File: config.mk
export PLATFORM = ihp-sg13g2
export DESIGN_NAME = word_receiver_flat
export DESIGN_NICKNAME = d
export VERILOG_FILES = /design/src/rtl/word_receiver_if.sv /design/src/rtl/word_receiver.sv /design/src/flat_wrapper.sv
export SDC_FILE = /design/constraint.sdc
export NUM_CORES = 1
export LEC_CHECK = 0
export BUFFER_PORTS_ARGS = -buffer_cell sg13g2_buf_2
export CORE_MARGIN = 18
export CORE_UTILIZATION = 50
export DETAILED_ROUTE_END_ITERATION = 7
export GPL_TIMING_DRIVEN = 0
export MAX_ROUTING_LAYER = Metal4
export PLACE_DENSITY = 0.78
export SYNTH_ARGS = -nofsm -noshare
export SYNTH_HDL_FRONTEND = slang
export SYNTH_SLANG_ARGS = --single-unit
File: constraint.sdc
create_clock -name clk -period 1 [get_ports clk]
set_input_delay 0.1 -clock clk [delete_from_list [all_inputs] [get_ports clk]]
set_output_delay 0.1 -clock clk [all_outputs]
set_load 0.005 [all_outputs]
File: src/rtl/word_receiver_if.sv
// Serial-in / word-out bus of the word receiver: bit stream and control from
// the sampler side, held word with valid/ready toward the consumer.
interface word_receiver_if #(
  parameter int unsigned WIDTH = 32,
  parameter int unsigned CW    = 6
);
  logic             enable;
  logic             in;
  logic             flush;
  logic             out_ready;
  logic [WIDTH-1:0] out;
  logic             out_valid;
  logic [CW-1:0]    bit_count;
  logic             overflow;

  // master: bit source / consumer side; slave: the receiver itself
  modport master (
    output enable, in, flush, out_ready,
    input  out, out_valid, bit_count, overflow
  );

  modport slave (
    input  enable, in, flush, out_ready,
    output out, out_valid, bit_count, overflow
  );
endinterface

File: src/rtl/word_receiver.sv
// Serial-to-parallel receiver: shifts bits MSB first, presents each completed
// word on a held output register with valid/ready, and flags dropped words.
module word_receiver #(
  parameter int unsigned WIDTH = 32,
  parameter int unsigned CW    = 6
) (
  input  logic            clk,
  input  logic            reset,
  word_receiver_if.slave  bus
);

  typedef enum logic {
    EMPTY = 1'b0,
    FULL  = 1'b1
  } out_state_t;

  logic [WIDTH-1:0] shift_q, shift_d;
  logic [CW-1:0]    count_q, count_d;
  logic [WIDTH-1:0] out_q, out_d;
  out_state_t       state_q, state_d;
  logic             ovf_q, ovf_d;

  logic             last_bit_c;
  logic             complete_c;
  logic [WIDTH-1:0] word_c;

  // The completing bit is folded in directly so words leave with no dead cycle.
  assign last_bit_c = (count_q == CW'(WIDTH - 1));
  assign complete_c = bus.enable & ~bus.flush & last_bit_c;
  assign word_c     = {shift_q[WIDTH-2:0], bus.in};

  always_ff @(posedge clk or negedge reset) begin
    if (!reset) begin
      shift_q <= '0;
      count_q <= '0;
      out_q   <= '0;
      state_q <= EMPTY;
      ovf_q   <= 1'b0;
    end else begin
      shift_q <= shift_d;
      count_q <= count_d;
      out_q   <= out_d;
      state_q <= state_d;
      ovf_q   <= ovf_d;
    end
  end

  always_comb begin
    shift_d = shift_q;
    count_d = count_q;
    out_d   = out_q;
    state_d = state_q;
    ovf_d   = ovf_q;

    // Shift side: flush beats enable and also clears the sticky overflow.
    if (bus.flush) begin
      shift_d = '0;
      count_d = '0;
      ovf_d   = 1'b0;
    end else if (bus.enable) begin
      shift_d = word_c;
      count_d = last_bit_c ? '0 : count_q + CW'(1);
    end

    // Output side: a word completing into a full, unread register is lost.
    if (complete_c) begin
      if (state_q == EMPTY) begin
        out_d   = word_c;
        state_d = FULL;
      end else if (bus.out_ready) begin
        out_d   = word_c;
      end else begin
        ovf_d   = 1'b1;
      end
    end else if ((state_q == FULL) && bus.out_ready) begin
      state_d = EMPTY;
    end
  end

  assign bus.out       = out_q;
  assign bus.out_valid = (state_q == FULL);
  assign bus.bit_count = count_q;
  assign bus.overflow  = ovf_q;

endmodule

File: src/flat_wrapper.sv
// flat-port wrapper written by rule: the top's interface ports become plain ports
module word_receiver_flat 
#(
  parameter int unsigned WIDTH = 32,
  parameter int unsigned CW    = 6
)
  (clk, reset, bus_enable, bus_in, bus_flush, bus_out_ready, bus_out, bus_out_valid, bus_bit_count, bus_overflow);
  word_receiver_if #(.WIDTH(WIDTH), .CW(CW)) bus_i ();
  input  logic clk;
  input  logic reset;
  input wire logic [$bits(bus_i.enable)-1:0] bus_enable;
  input wire logic [$bits(bus_i.in)-1:0] bus_in;
  input wire logic [$bits(bus_i.flush)-1:0] bus_flush;
  input wire logic [$bits(bus_i.out_ready)-1:0] bus_out_ready;
  output wire logic [$bits(bus_i.out)-1:0] bus_out;
  output wire logic [$bits(bus_i.out_valid)-1:0] bus_out_valid;
  output wire logic [$bits(bus_i.bit_count)-1:0] bus_bit_count;
  output wire logic [$bits(bus_i.overflow)-1:0] bus_overflow;
  assign bus_i.enable = bus_enable;
  assign bus_i.in = bus_in;
  assign bus_i.flush = bus_flush;
  assign bus_i.out_ready = bus_out_ready;
  assign bus_out = bus_i.out;
  assign bus_out_valid = bus_i.out_valid;
  assign bus_bit_count = bus_i.bit_count;
  assign bus_overflow = bus_i.overflow;
  word_receiver #(.WIDTH(WIDTH), .CW(CW)) u_core (.clk(clk), .reset(reset), .bus(bus_i));
endmodule
## After elaboration in Yosys (flattened, before gate mapping)

Cells that the tools add are included.

| word-level totals | value |
|---|---|
| bits of input ports | 6 |
| latch bits | 0 |
| bits in registers | 71 |
| memory bits (read-only) | 0 |
| bits in writable memories | 0 |
| output and inout bits | 40 |
| memories kept | 0 |
| word-level logic and storage cells | 28 |

| cells by class | value |
|---|---|
| mux-type cells | 13 |
| shifts and indexed selects | 0 |
| add/subtract/negate cells | 1 |
| multipliers | 0 |
| div/mod/pow operators | 0 |
| $lt $le $gt $ge | 0 |
| equality and inequality tests | 2 |
| bitwise gates (word level) | 3 |
| reductions and logical operators | 4 |

Operator list:

| operator | number |
|---|---|
| $mux 32 | 2 |
| $mux 31 | 2 |
| $mux 6 | 3 |
| $add 6x1->6 const B | 1 |
| $eq 6x5->1 const B | 1 |
| $mux 1 | 6 |
| $reduce_bool 2->1 | 2 |
| $and 1x1->1 | 2 |
| $ne 2x2->1 const B | 1 |
| $reduce_and 2->1 | 1 |
| $logic_and 1x1->1 | 1 |
| $not 1->1 | 1 |

## Depth between registers and ports, before layout

Gate-level depths: netlist (run 1).

| depth | value |
|---|---|
| depth after elaboration | 4 |
| gate-level depth with buffers | 6 |
| mapped depth without buffers | 3 |

## Worst setup path before layout (run 1)

No wires, ideal clock.

| path | value |
|---|---|
| kind | register to register |
| from | register u_core.count_q[0], in the netlist u_core.bus.bit_count[0] |
| to | register u_core.out_q[28], in the netlist u_core.bus.out[28] |
| stages on the path, launching flop included | 7 |
| clock period less this slack | 1.068 ns |
| path slack | -0.068 ns |
| buffers on the path | 3 |
| arrival | 0.946 ns |
| setup time | 0.122 ns |
| required time | 0.878 ns |
| path through | dfrbpq_1 > and4_1 > buf_2 > and4_1 > buf_8 > buf_16 > mux2_1 |

| between the ends | value |
|---|---|
| cells in the longest elaborated chain, start to end | 3 |

Ends and longest elaborated chain:

| element | RTL line | RTL |
|---|---|---|
| start, declared | word_receiver.sv:18 | `logic [CW-1:0] count_q, count_d;` |
| start signal, assigned | word_receiver.sv:41 | `count_q <= count_d;` |
| $eq 6x5->1 | word_receiver.sv:28 | `assign last_bit_c = (count_q == CW'(WIDTH - 1));` |
| $and 1x1->1 | word_receiver.sv:29 | `assign complete_c = bus.enable & ~bus.flush & last_bit_c;` |
| $reduce_and 2->1 (no source line) | -- |  |
| end signal, assigned | word_receiver.sv:42 | `out_q <= out_d;` |
| end, declared | word_receiver.sv:19 | `logic [WIDTH-1:0] out_q, out_d;` |

No other way between the ends.
A chain may end at the register's enable or synchronous reset.

## Final worst setup path (run 1)

| path | value |
|---|---|
| from | register u_core.count_q[4], in the netlist u_core.bus.bit_count[4] |
| to | register u_core.out_q[15], in the netlist u_core.bus.out[15] |

The elaborated chain is that of the path after synthesis.

==> flow_metrics.tcl, run 1 <==
set metrics [dict create \
    timing.rr.start "u_core.bus.bit_count[4]" \
    max_cap_viol_count 0 \
    layout_setup_ws_ns -0.0662 \
    post-route-cell-area_um2 6700 \
    hold_path.class "in -> reg" \
    die_height_um 139 \
    drt_first_pass_iters 4 \
    worst_hold_startpoint "bus_flush" \
    worst_hold_margin_ns 0.0140 \
    first_global_vias 2199 \
    finalWorstPathRequiredPeriod_ns 1.07 \
    arrival_ns 1.28 \
    buffers_and_inverters_on_the_worst_path 3 \
    synth.top_cells.by_count "sg13g2_dfrbpq_1 (71), sg13g2_nand2_1 (34), sg13g2_a21oi_1 (32), sg13g2_mux2_1 (32), sg13g2_nand2b_1 (32)" \
    synth.top_cells.by_area "sg13g2_dfrbpq_1 (65%), sg13g2_mux2_1 (11%), sg13g2_a21oi_1 (5.4%)" \
    routabilityCongestion 0.636 \
    drt-initial-drc-count 100 \
    ctsHtreeMaxLevel 4 \
    timing_hold_violations_final 0 \
    grt_start_max_net_pins 17 \
    seq_area_frac_synth 0.650 \
    cts.reportedPaths.clkPinSlew_ns 0.03 \
    drt_drc_violations_left 0 \
    routed_wl_um 8710 \
    fmaxAchievable_mhz 938 \
    detailed_place.area_um2 5940 \
    crit_chain "nor2b_2 -> and4_1 -> buf_8 -> buf_16 -> buf_16 -> mux2_1" \
    cts.sink_count 71 \
    synth_top_area_frac 0.650 \
    reg2reg_setup_slack_ns -0.07 \
    stdcell_count 351 \
    post_synth_inst_count 238 \
    leakage_uw 0.292 \
    floorplan.die_area_um2 19400 \
    number_of_buffers_added_by_the_clock_tree_synthesis_step 17 \
    place_hpwl_um 6330 \
    drive_above_1_share 0.225 \
    placeable_area_um2 10500 \
    grt_first_pass_wirelength_um 14000 \
    crit-reg2reg-capture "u_core.bus.out[15]" \
    setup_viol 28 \
    pwr_dens_nw_per_um2 911 \
    vias_per_cell 5.64 \
    ir_drop_uv 8540 \
    initial_core_util 0.508 \
    worstSetupPathDepth 6 \
    syn2layout_area_growth_pct 25.1 \
    worst_ep_required_time_ns 1.21 \
    grt_usage 0.0920 \
    fp-row-count 27 \
    tap_cells 0 \
    die_x_um 139 \
    yosys.cell_types.count 19 \
    tritoncts "done" \
    mappedNetlistNets 244 \
    final.setup.tns_ns -1.63 \
    crit_path_max_fanout 8 \
    tightest_slew_ns 0.231 \
    run_status "finished with violations" \
    type_of_origin_of_the_critical_path "register" \
    clk_latency_ns 0.33 \
    post-synth-top-area-cell "sg13g2_dfrbpq_1" \
    netlist_area_um2 5350 \
    clock_path_buffers 2 \
    delay_of_the_slowest_cell_on_the_worst_path_ns 0.22 \
    violations "fanout limit, setup timing" \
    slew_headroom 0.908 \
    fin_worst_skew_ns 0.00363 \
    hold_path_end "u_core.bus.out_valid" \
    drt-wirelength-per-cell_um 24.8 \
    yosysMostFrequentCell "sg13g2_dfrbpq_1" \
    worstSetupEndpointType "register" \
    path_class "reg -> reg" \
    yosys_warnings 1 \
    grt_overflow_total 0 \
    detail-route-antenna-nets 0 \
    io_buffer_count 45 \
    layout_worst_path_cycle_share 1.07 \
    timing.critical_path.slowest_stage_cell "sg13g2_dfrbpq_1" \
    cts-root-buf "sg13g2_buf_4" \
    net_count_of_the_finished_layout 344 \
    synth_flop_cell "sg13g2_dfrbpq_1" \
    num_antenna_cells 0 \
    antenna_found_initial 0 \
    drv_slew 0 \
    via_count 1980 \
    fanout_violations 1 \
    ff2ff_path_depth 6 \
    yosys_register_bits 71 \
    post_synth.cell_area_avg_um2 22.5 \
    kind_of_cell_with_the_highest_combined_delay_on_the_critical_path "simple AND/OR/NAND/NOR gates" \
    holdPathStages 4 \
    placedCellCount 308 \
    rsz0062_at_grt "yes" \
    critical_path.most_common_cell "sg13g2_buf_16" \
    io_count 46 \
]
## power by group
part	internal (uW)	switching, uW
logic	64.0	93.8
registers	3850	4.35
clock network	1300	784
total	5220	883
## cell usage in the layout, fill, tap and decap left out
cell type and count:
sg13g2_dfrbpq_2 4, sg13g2_dlygate4sd3_1 3, sg13g2_buf_16 6, sg13g2_nand2b_1 32, sg13g2_a21o_1 1, sg13g2_o21ai_1 1
sg13g2_nor2b_2 2, sg13g2_xnor2_1 2, sg13g2_and3_1 1, sg13g2_a21oi_1 32, sg13g2_nor2_1 4, sg13g2_buf_4 1
sg13g2_mux2_1 32, sg13g2_buf_1 44, sg13g2_buf_8 19, sg13g2_nand3_1 4, sg13g2_inv_1 11, sg13g2_dfrbpq_1 67
sg13g2_xor2_1 2, sg13g2_and4_1 2, sg13g2_nand2_1 34, sg13g2_buf_2 47
## sequential cells by signal, indices dropped and copies added (netlist names)
name and flops:
u_core.shift_q 31, u_core.bus.out 32, u_core.bus.bit_count 6, u_core.bus.overflow 1
u_core.bus.out_valid 1
## cell type report
type	instances	area (um^2)
buffer	15	240
clock buffer	23	435
clock inverter	9	49.0
fill	492	3840
inverter	2	10.9
multi-input combinational	149	1620
sequential	71	3490
timing repair buffer	82	855
## metrics by stage
step                      setup slack [ns]  power (uW)   util
final                              -0.0662        6100  0.636
after global routing                -0.125        6280  0.636
after CTS                           -0.126        6130  0.631
after detailed placement            -0.382        4040  0.564
after global placement              -0.193        4020  0.547
after floorplan                    -0.0276        3960      -
## worst max path at each step
stage,start,to
after global placement,reset,u_core.bus.out[23]
after CTS,u_core.bus.bit_count[2],u_core.bus.out[28]
after floorplan,u_core.bus.bit_count[0],u_core.bus.out[28]
after global routing,u_core.bus.bit_count[4],u_core.bus.out[8]
final,u_core.bus.bit_count[4],u_core.bus.out[15]
after detailed placement,u_core.bus.bit_count[0],u_core.bus.out[2]
## worst register-to-register path, stage by stage, from the launching register on
cell and delay [ns]:
sg13g2_dfrbpq_1 0.22, sg13g2_nor2b_2 0.14, sg13g2_and4_1 0.19, sg13g2_buf_8 0.10, sg13g2_buf_16 0.08, sg13g2_buf_16 0.07
sg13g2_mux2_1 0.15
## routing by layer
metal	wire length [um]	up-vias	part of all wire	GRT usage
Metal2	4680	891	0.54	0.170
Metal1	-	1069	-	-
Metal3	3960	20	0.46	0.103
Metal4	65	0	0.0075	0
Metal5	0	-	0	-
## timing repair
| item | CTS | global route |
|---|---|---|
| endpoints found under the setup margin | 32 | 46 |
| endpoints found under the hold margin | 5 | 0 |
| resized for setup | 14 | 6 |
| pin swaps | 1 | 1 |
| setup buffers | 5 | 4 |
| hold buffers | 3 | 0 |
## cells by family (layout without fill, tap and decap cells)
logic type                Yosys count  count (layout)  synth area share
buffers and inverters              18             131            0.0485
and+or+nand+nor                    79              79             0.124
xor gates and xnor gates            4               4            0.0109
muxes                              32              32             0.109
DFF                                71              71             0.650
AOI/OAI and AO/OA                  34              34            0.0583
Power figures use the tool's default switching activity.
==> run 2: changes to the inputs <==
Settings changed: SETUP_SLACK_MARGIN from default to 0.4.
==> run 2 against run 1 <==
Effect of this change: the run ends with hold timing, fanout limit, setup timing unresolved; sequential share of layout area fell by 3.3 points; total power rose by 0.39%; critical path depth rose by 1; non-clock buffer count rose by 42; hold slack got worse by 0.028 ns.
==> flow_metrics.tcl, run 2 (synthesized netlist as in run 1, its figures left out) <==
set metrics [dict create \
    final_cell_mix "sg13g2_buf_1 (65), sg13g2_dfrbpq_1 (56), sg13g2_buf_2 (54)" \
    drive_above_1_share 0.283 \
    grt_usage 0.0960 \
    worst_hold_margin_ns -0.0140 \
    grt_start_max_net_pins 17 \
    fp-row-count 27 \
    slew_headroom 0.908 \
    layout.cells.most_common "sg13g2_buf_1" \
    violations "hold timing, fanout limit, setup timing" \
    initial_core_util 0.508 \
    num_antenna_cells 0 \
    ff2ff_path_depth 7 \
    fin_worst_skew_ns 0.00513 \
    tightest_slew_ns 0.231 \
    floorplan.die_area_um2 19400 \
    cts-root-buf "sg13g2_buf_4" \
    io_count 46 \
    worstSetupEndpointType "register" \
    detail-route-antenna-nets 0 \
    detailed_place.area_um2 5990 \
    metal2Wirelength_um 5300 \
    fanout_violations 1 \
    metal4_wirelength_from_detailed_routing_um 159 \
    fin_util 0.683 \
    reg2reg_setup_slack_ns -0.13 \
    worst_ep_required_time_ns 1.22 \
    net_count_of_the_finished_layout 386 \
    io_buffer_count 45 \
    layout_worst_path_cycle_share 1.13 \
    number_of_buffers_added_by_the_clock_tree_synthesis_step 17 \
    worstSetupStartpoint "u_core.bus.bit_count[2]" \
    max_cap_viol_count 0 \
    drt-wirelength-per-cell_um 23.8 \
    timing_hold_violations_final 2 \
    place_hpwl_um 6480 \
    die_height_um 139 \
    largest_register_ff_count 32 \
    vias_per_cell 5.42 \
    clk_latency_ns 0.34 \
    tap_cells 0 \
    run_status "finished with violations" \
    total_power_uw 6120 \
    cts.reportedPaths.clkPinSlew_ns 0.03 \
    timing.rr.start "u_core.bus.bit_count[2]" \
    drt_drc_violations_left 0 \
    ctsHoldBuffers 3 \
    fmaxAchievable_mhz 885 \
    path_class "reg -> reg" \
    crit_path_max_fanout 5 \
    arrival_ns 1.35 \
    ctsHtreeMaxLevel 4 \
    drt_first_pass_iters 4 \
    fillers 477 \
    placeable_area_um2 10500 \
    drt-initial-drc-count 134 \
    via_count 2124 \
    layout_setup_ws_ns -0.130 \
    finalWorstPathRequiredPeriod_ns 1.13 \
    ir_drop_uv 6710 \
    routed_wl_um 9330 \
    syn2layout_area_growth_pct 34.4 \
    routabilityCongestion 0.621 \
    crit-reg2reg-capture "u_core.bus.out[31]" \
    type_of_origin_of_the_critical_path "register" \
    setup_viol 32 \
    grt_first_pass_wirelength_um 14700 \
    drv_slew 0 \
    pwr_dens_nw_per_um2 852 \
    place_worst_setup_slack_ns -0.371 \
    clock_path_buffers 2 \
    cts.sink_count 71 \
    die_x_um 139 \
    first_global_vias 2284 \
    tritoncts "done" \
    grt_overflow_total 0 \
    antenna_found_initial 0 \
    hold_path.class "in -> reg" \
    post-route-cell-area_um2 7190 \
    leakage_uw 0.269 \
    metal3WireLength_um 3870 \
    rsz0062_at_grt "yes" \
    cp-endpoint "u_core.bus.out[31]" \
]
## run 2: cell count changes in the layout (fill, tap and decap cells not counted)
cell and delta:
sg13g2_buf_1 +21, sg13g2_dfrbpq_1 -11, sg13g2_dfrbpq_2 +11, sg13g2_buf_2 +7, sg13g2_buf_8 +7, sg13g2_buf_4 +6
sg13g2_a21oi_1 -1, sg13g2_a21oi_2 +1, sg13g2_nand2_1 -1, sg13g2_nand2_2 +1, sg13g2_nor2b_1 +1, sg13g2_nor2b_2 -1
## run 2: repair_timing
| action | CTS | global route |
|---|---|---|
| pin swaps | 2 | 4 |
| endpoints found under the hold margin | 5 | 2 |
| setup buffers | 32 | 17 |
| setup endpoints to repair | 121 | 113 |
| gates resized for setup | 33 | 25 |
## run 2: how the worst min path moves through the flow
stage | slack [ns] | endpoint | start | cells after the start
after global routing | -0.02 | u_core.bus.out_valid | bus_out_ready | 3
final | -0.01 | u_core.bus.out_valid | bus_out_ready | 3
after global placement | 0.28 | u_core.bus.overflow | u_core.bus.overflow | 2
after floorplan | 0.20 | u_core.bus.bit_count[1] | reset | 0
after detailed placement | 0.29 | u_core.bus.bit_count[5] | u_core.bus.bit_count[5] | 1
after CTS | -0.03 | u_core.bus.out_valid | bus_out_ready | 3
## run 2: layout make-up
| cell class | count | area (um^2) | share of cell area |
|---|---|---|---|
| buffer | 16 | 303 | 0.0422 |
| sequential | 71 | 3510 | 0.488 |
| timing repair buffer | 123 | 1270 | 0.176 |
| clock buffer | 22 | 428 | 0.0596 |
| inverter | 2 | 10.9 | 0.00151 |
| multi-input combinational | 149 | 1630 | 0.226 |
| clock inverter | 9 | 49.0 | 0.00681 |
## run 2: through the flow
stage | setup TNS (ns) | hold slack, ns | cells
2_1_floorplan | -0.828 | 0.197 | 238
3_5_place_dp | -12.64 | 0.290 | 309
4_1_cts | -3.15 | -0.0274 | 375
3_3_place_gp | -15.53 | 0.282 | 283
5_1_grt | -4.90 | -0.0240 | 392
6_report | -3.43 | -0.0140 | 392
## run 2: worst max-delay path, cell delays in order, from the launching register on
cell,delay (ns)
sg13g2_dfrbpq_2,0.19
sg13g2_and4_1,0.18
sg13g2_buf_8,0.08
sg13g2_and4_1,0.15
sg13g2_buf_8,0.11
sg13g2_buf_1,0.09
sg13g2_buf_8,0.07
sg13g2_mux2_1,0.15
## run 2: per-layer routing
layer | up-vias | share of wire | GRT usage
Metal5 | - | 0 | -
Metal4 | 0 | 0.017 | 0
Metal2 | 934 | 0.57 | 0.179
Metal1 | 1153 | - | -
Metal3 | 37 | 0.41 | 0.106
## run 2: power breakdown
part	total (uW)	switching, uW	internal, uW
registers	3860	4.63	3860
logic	196	102	93.9
clock network	2070	778	1290
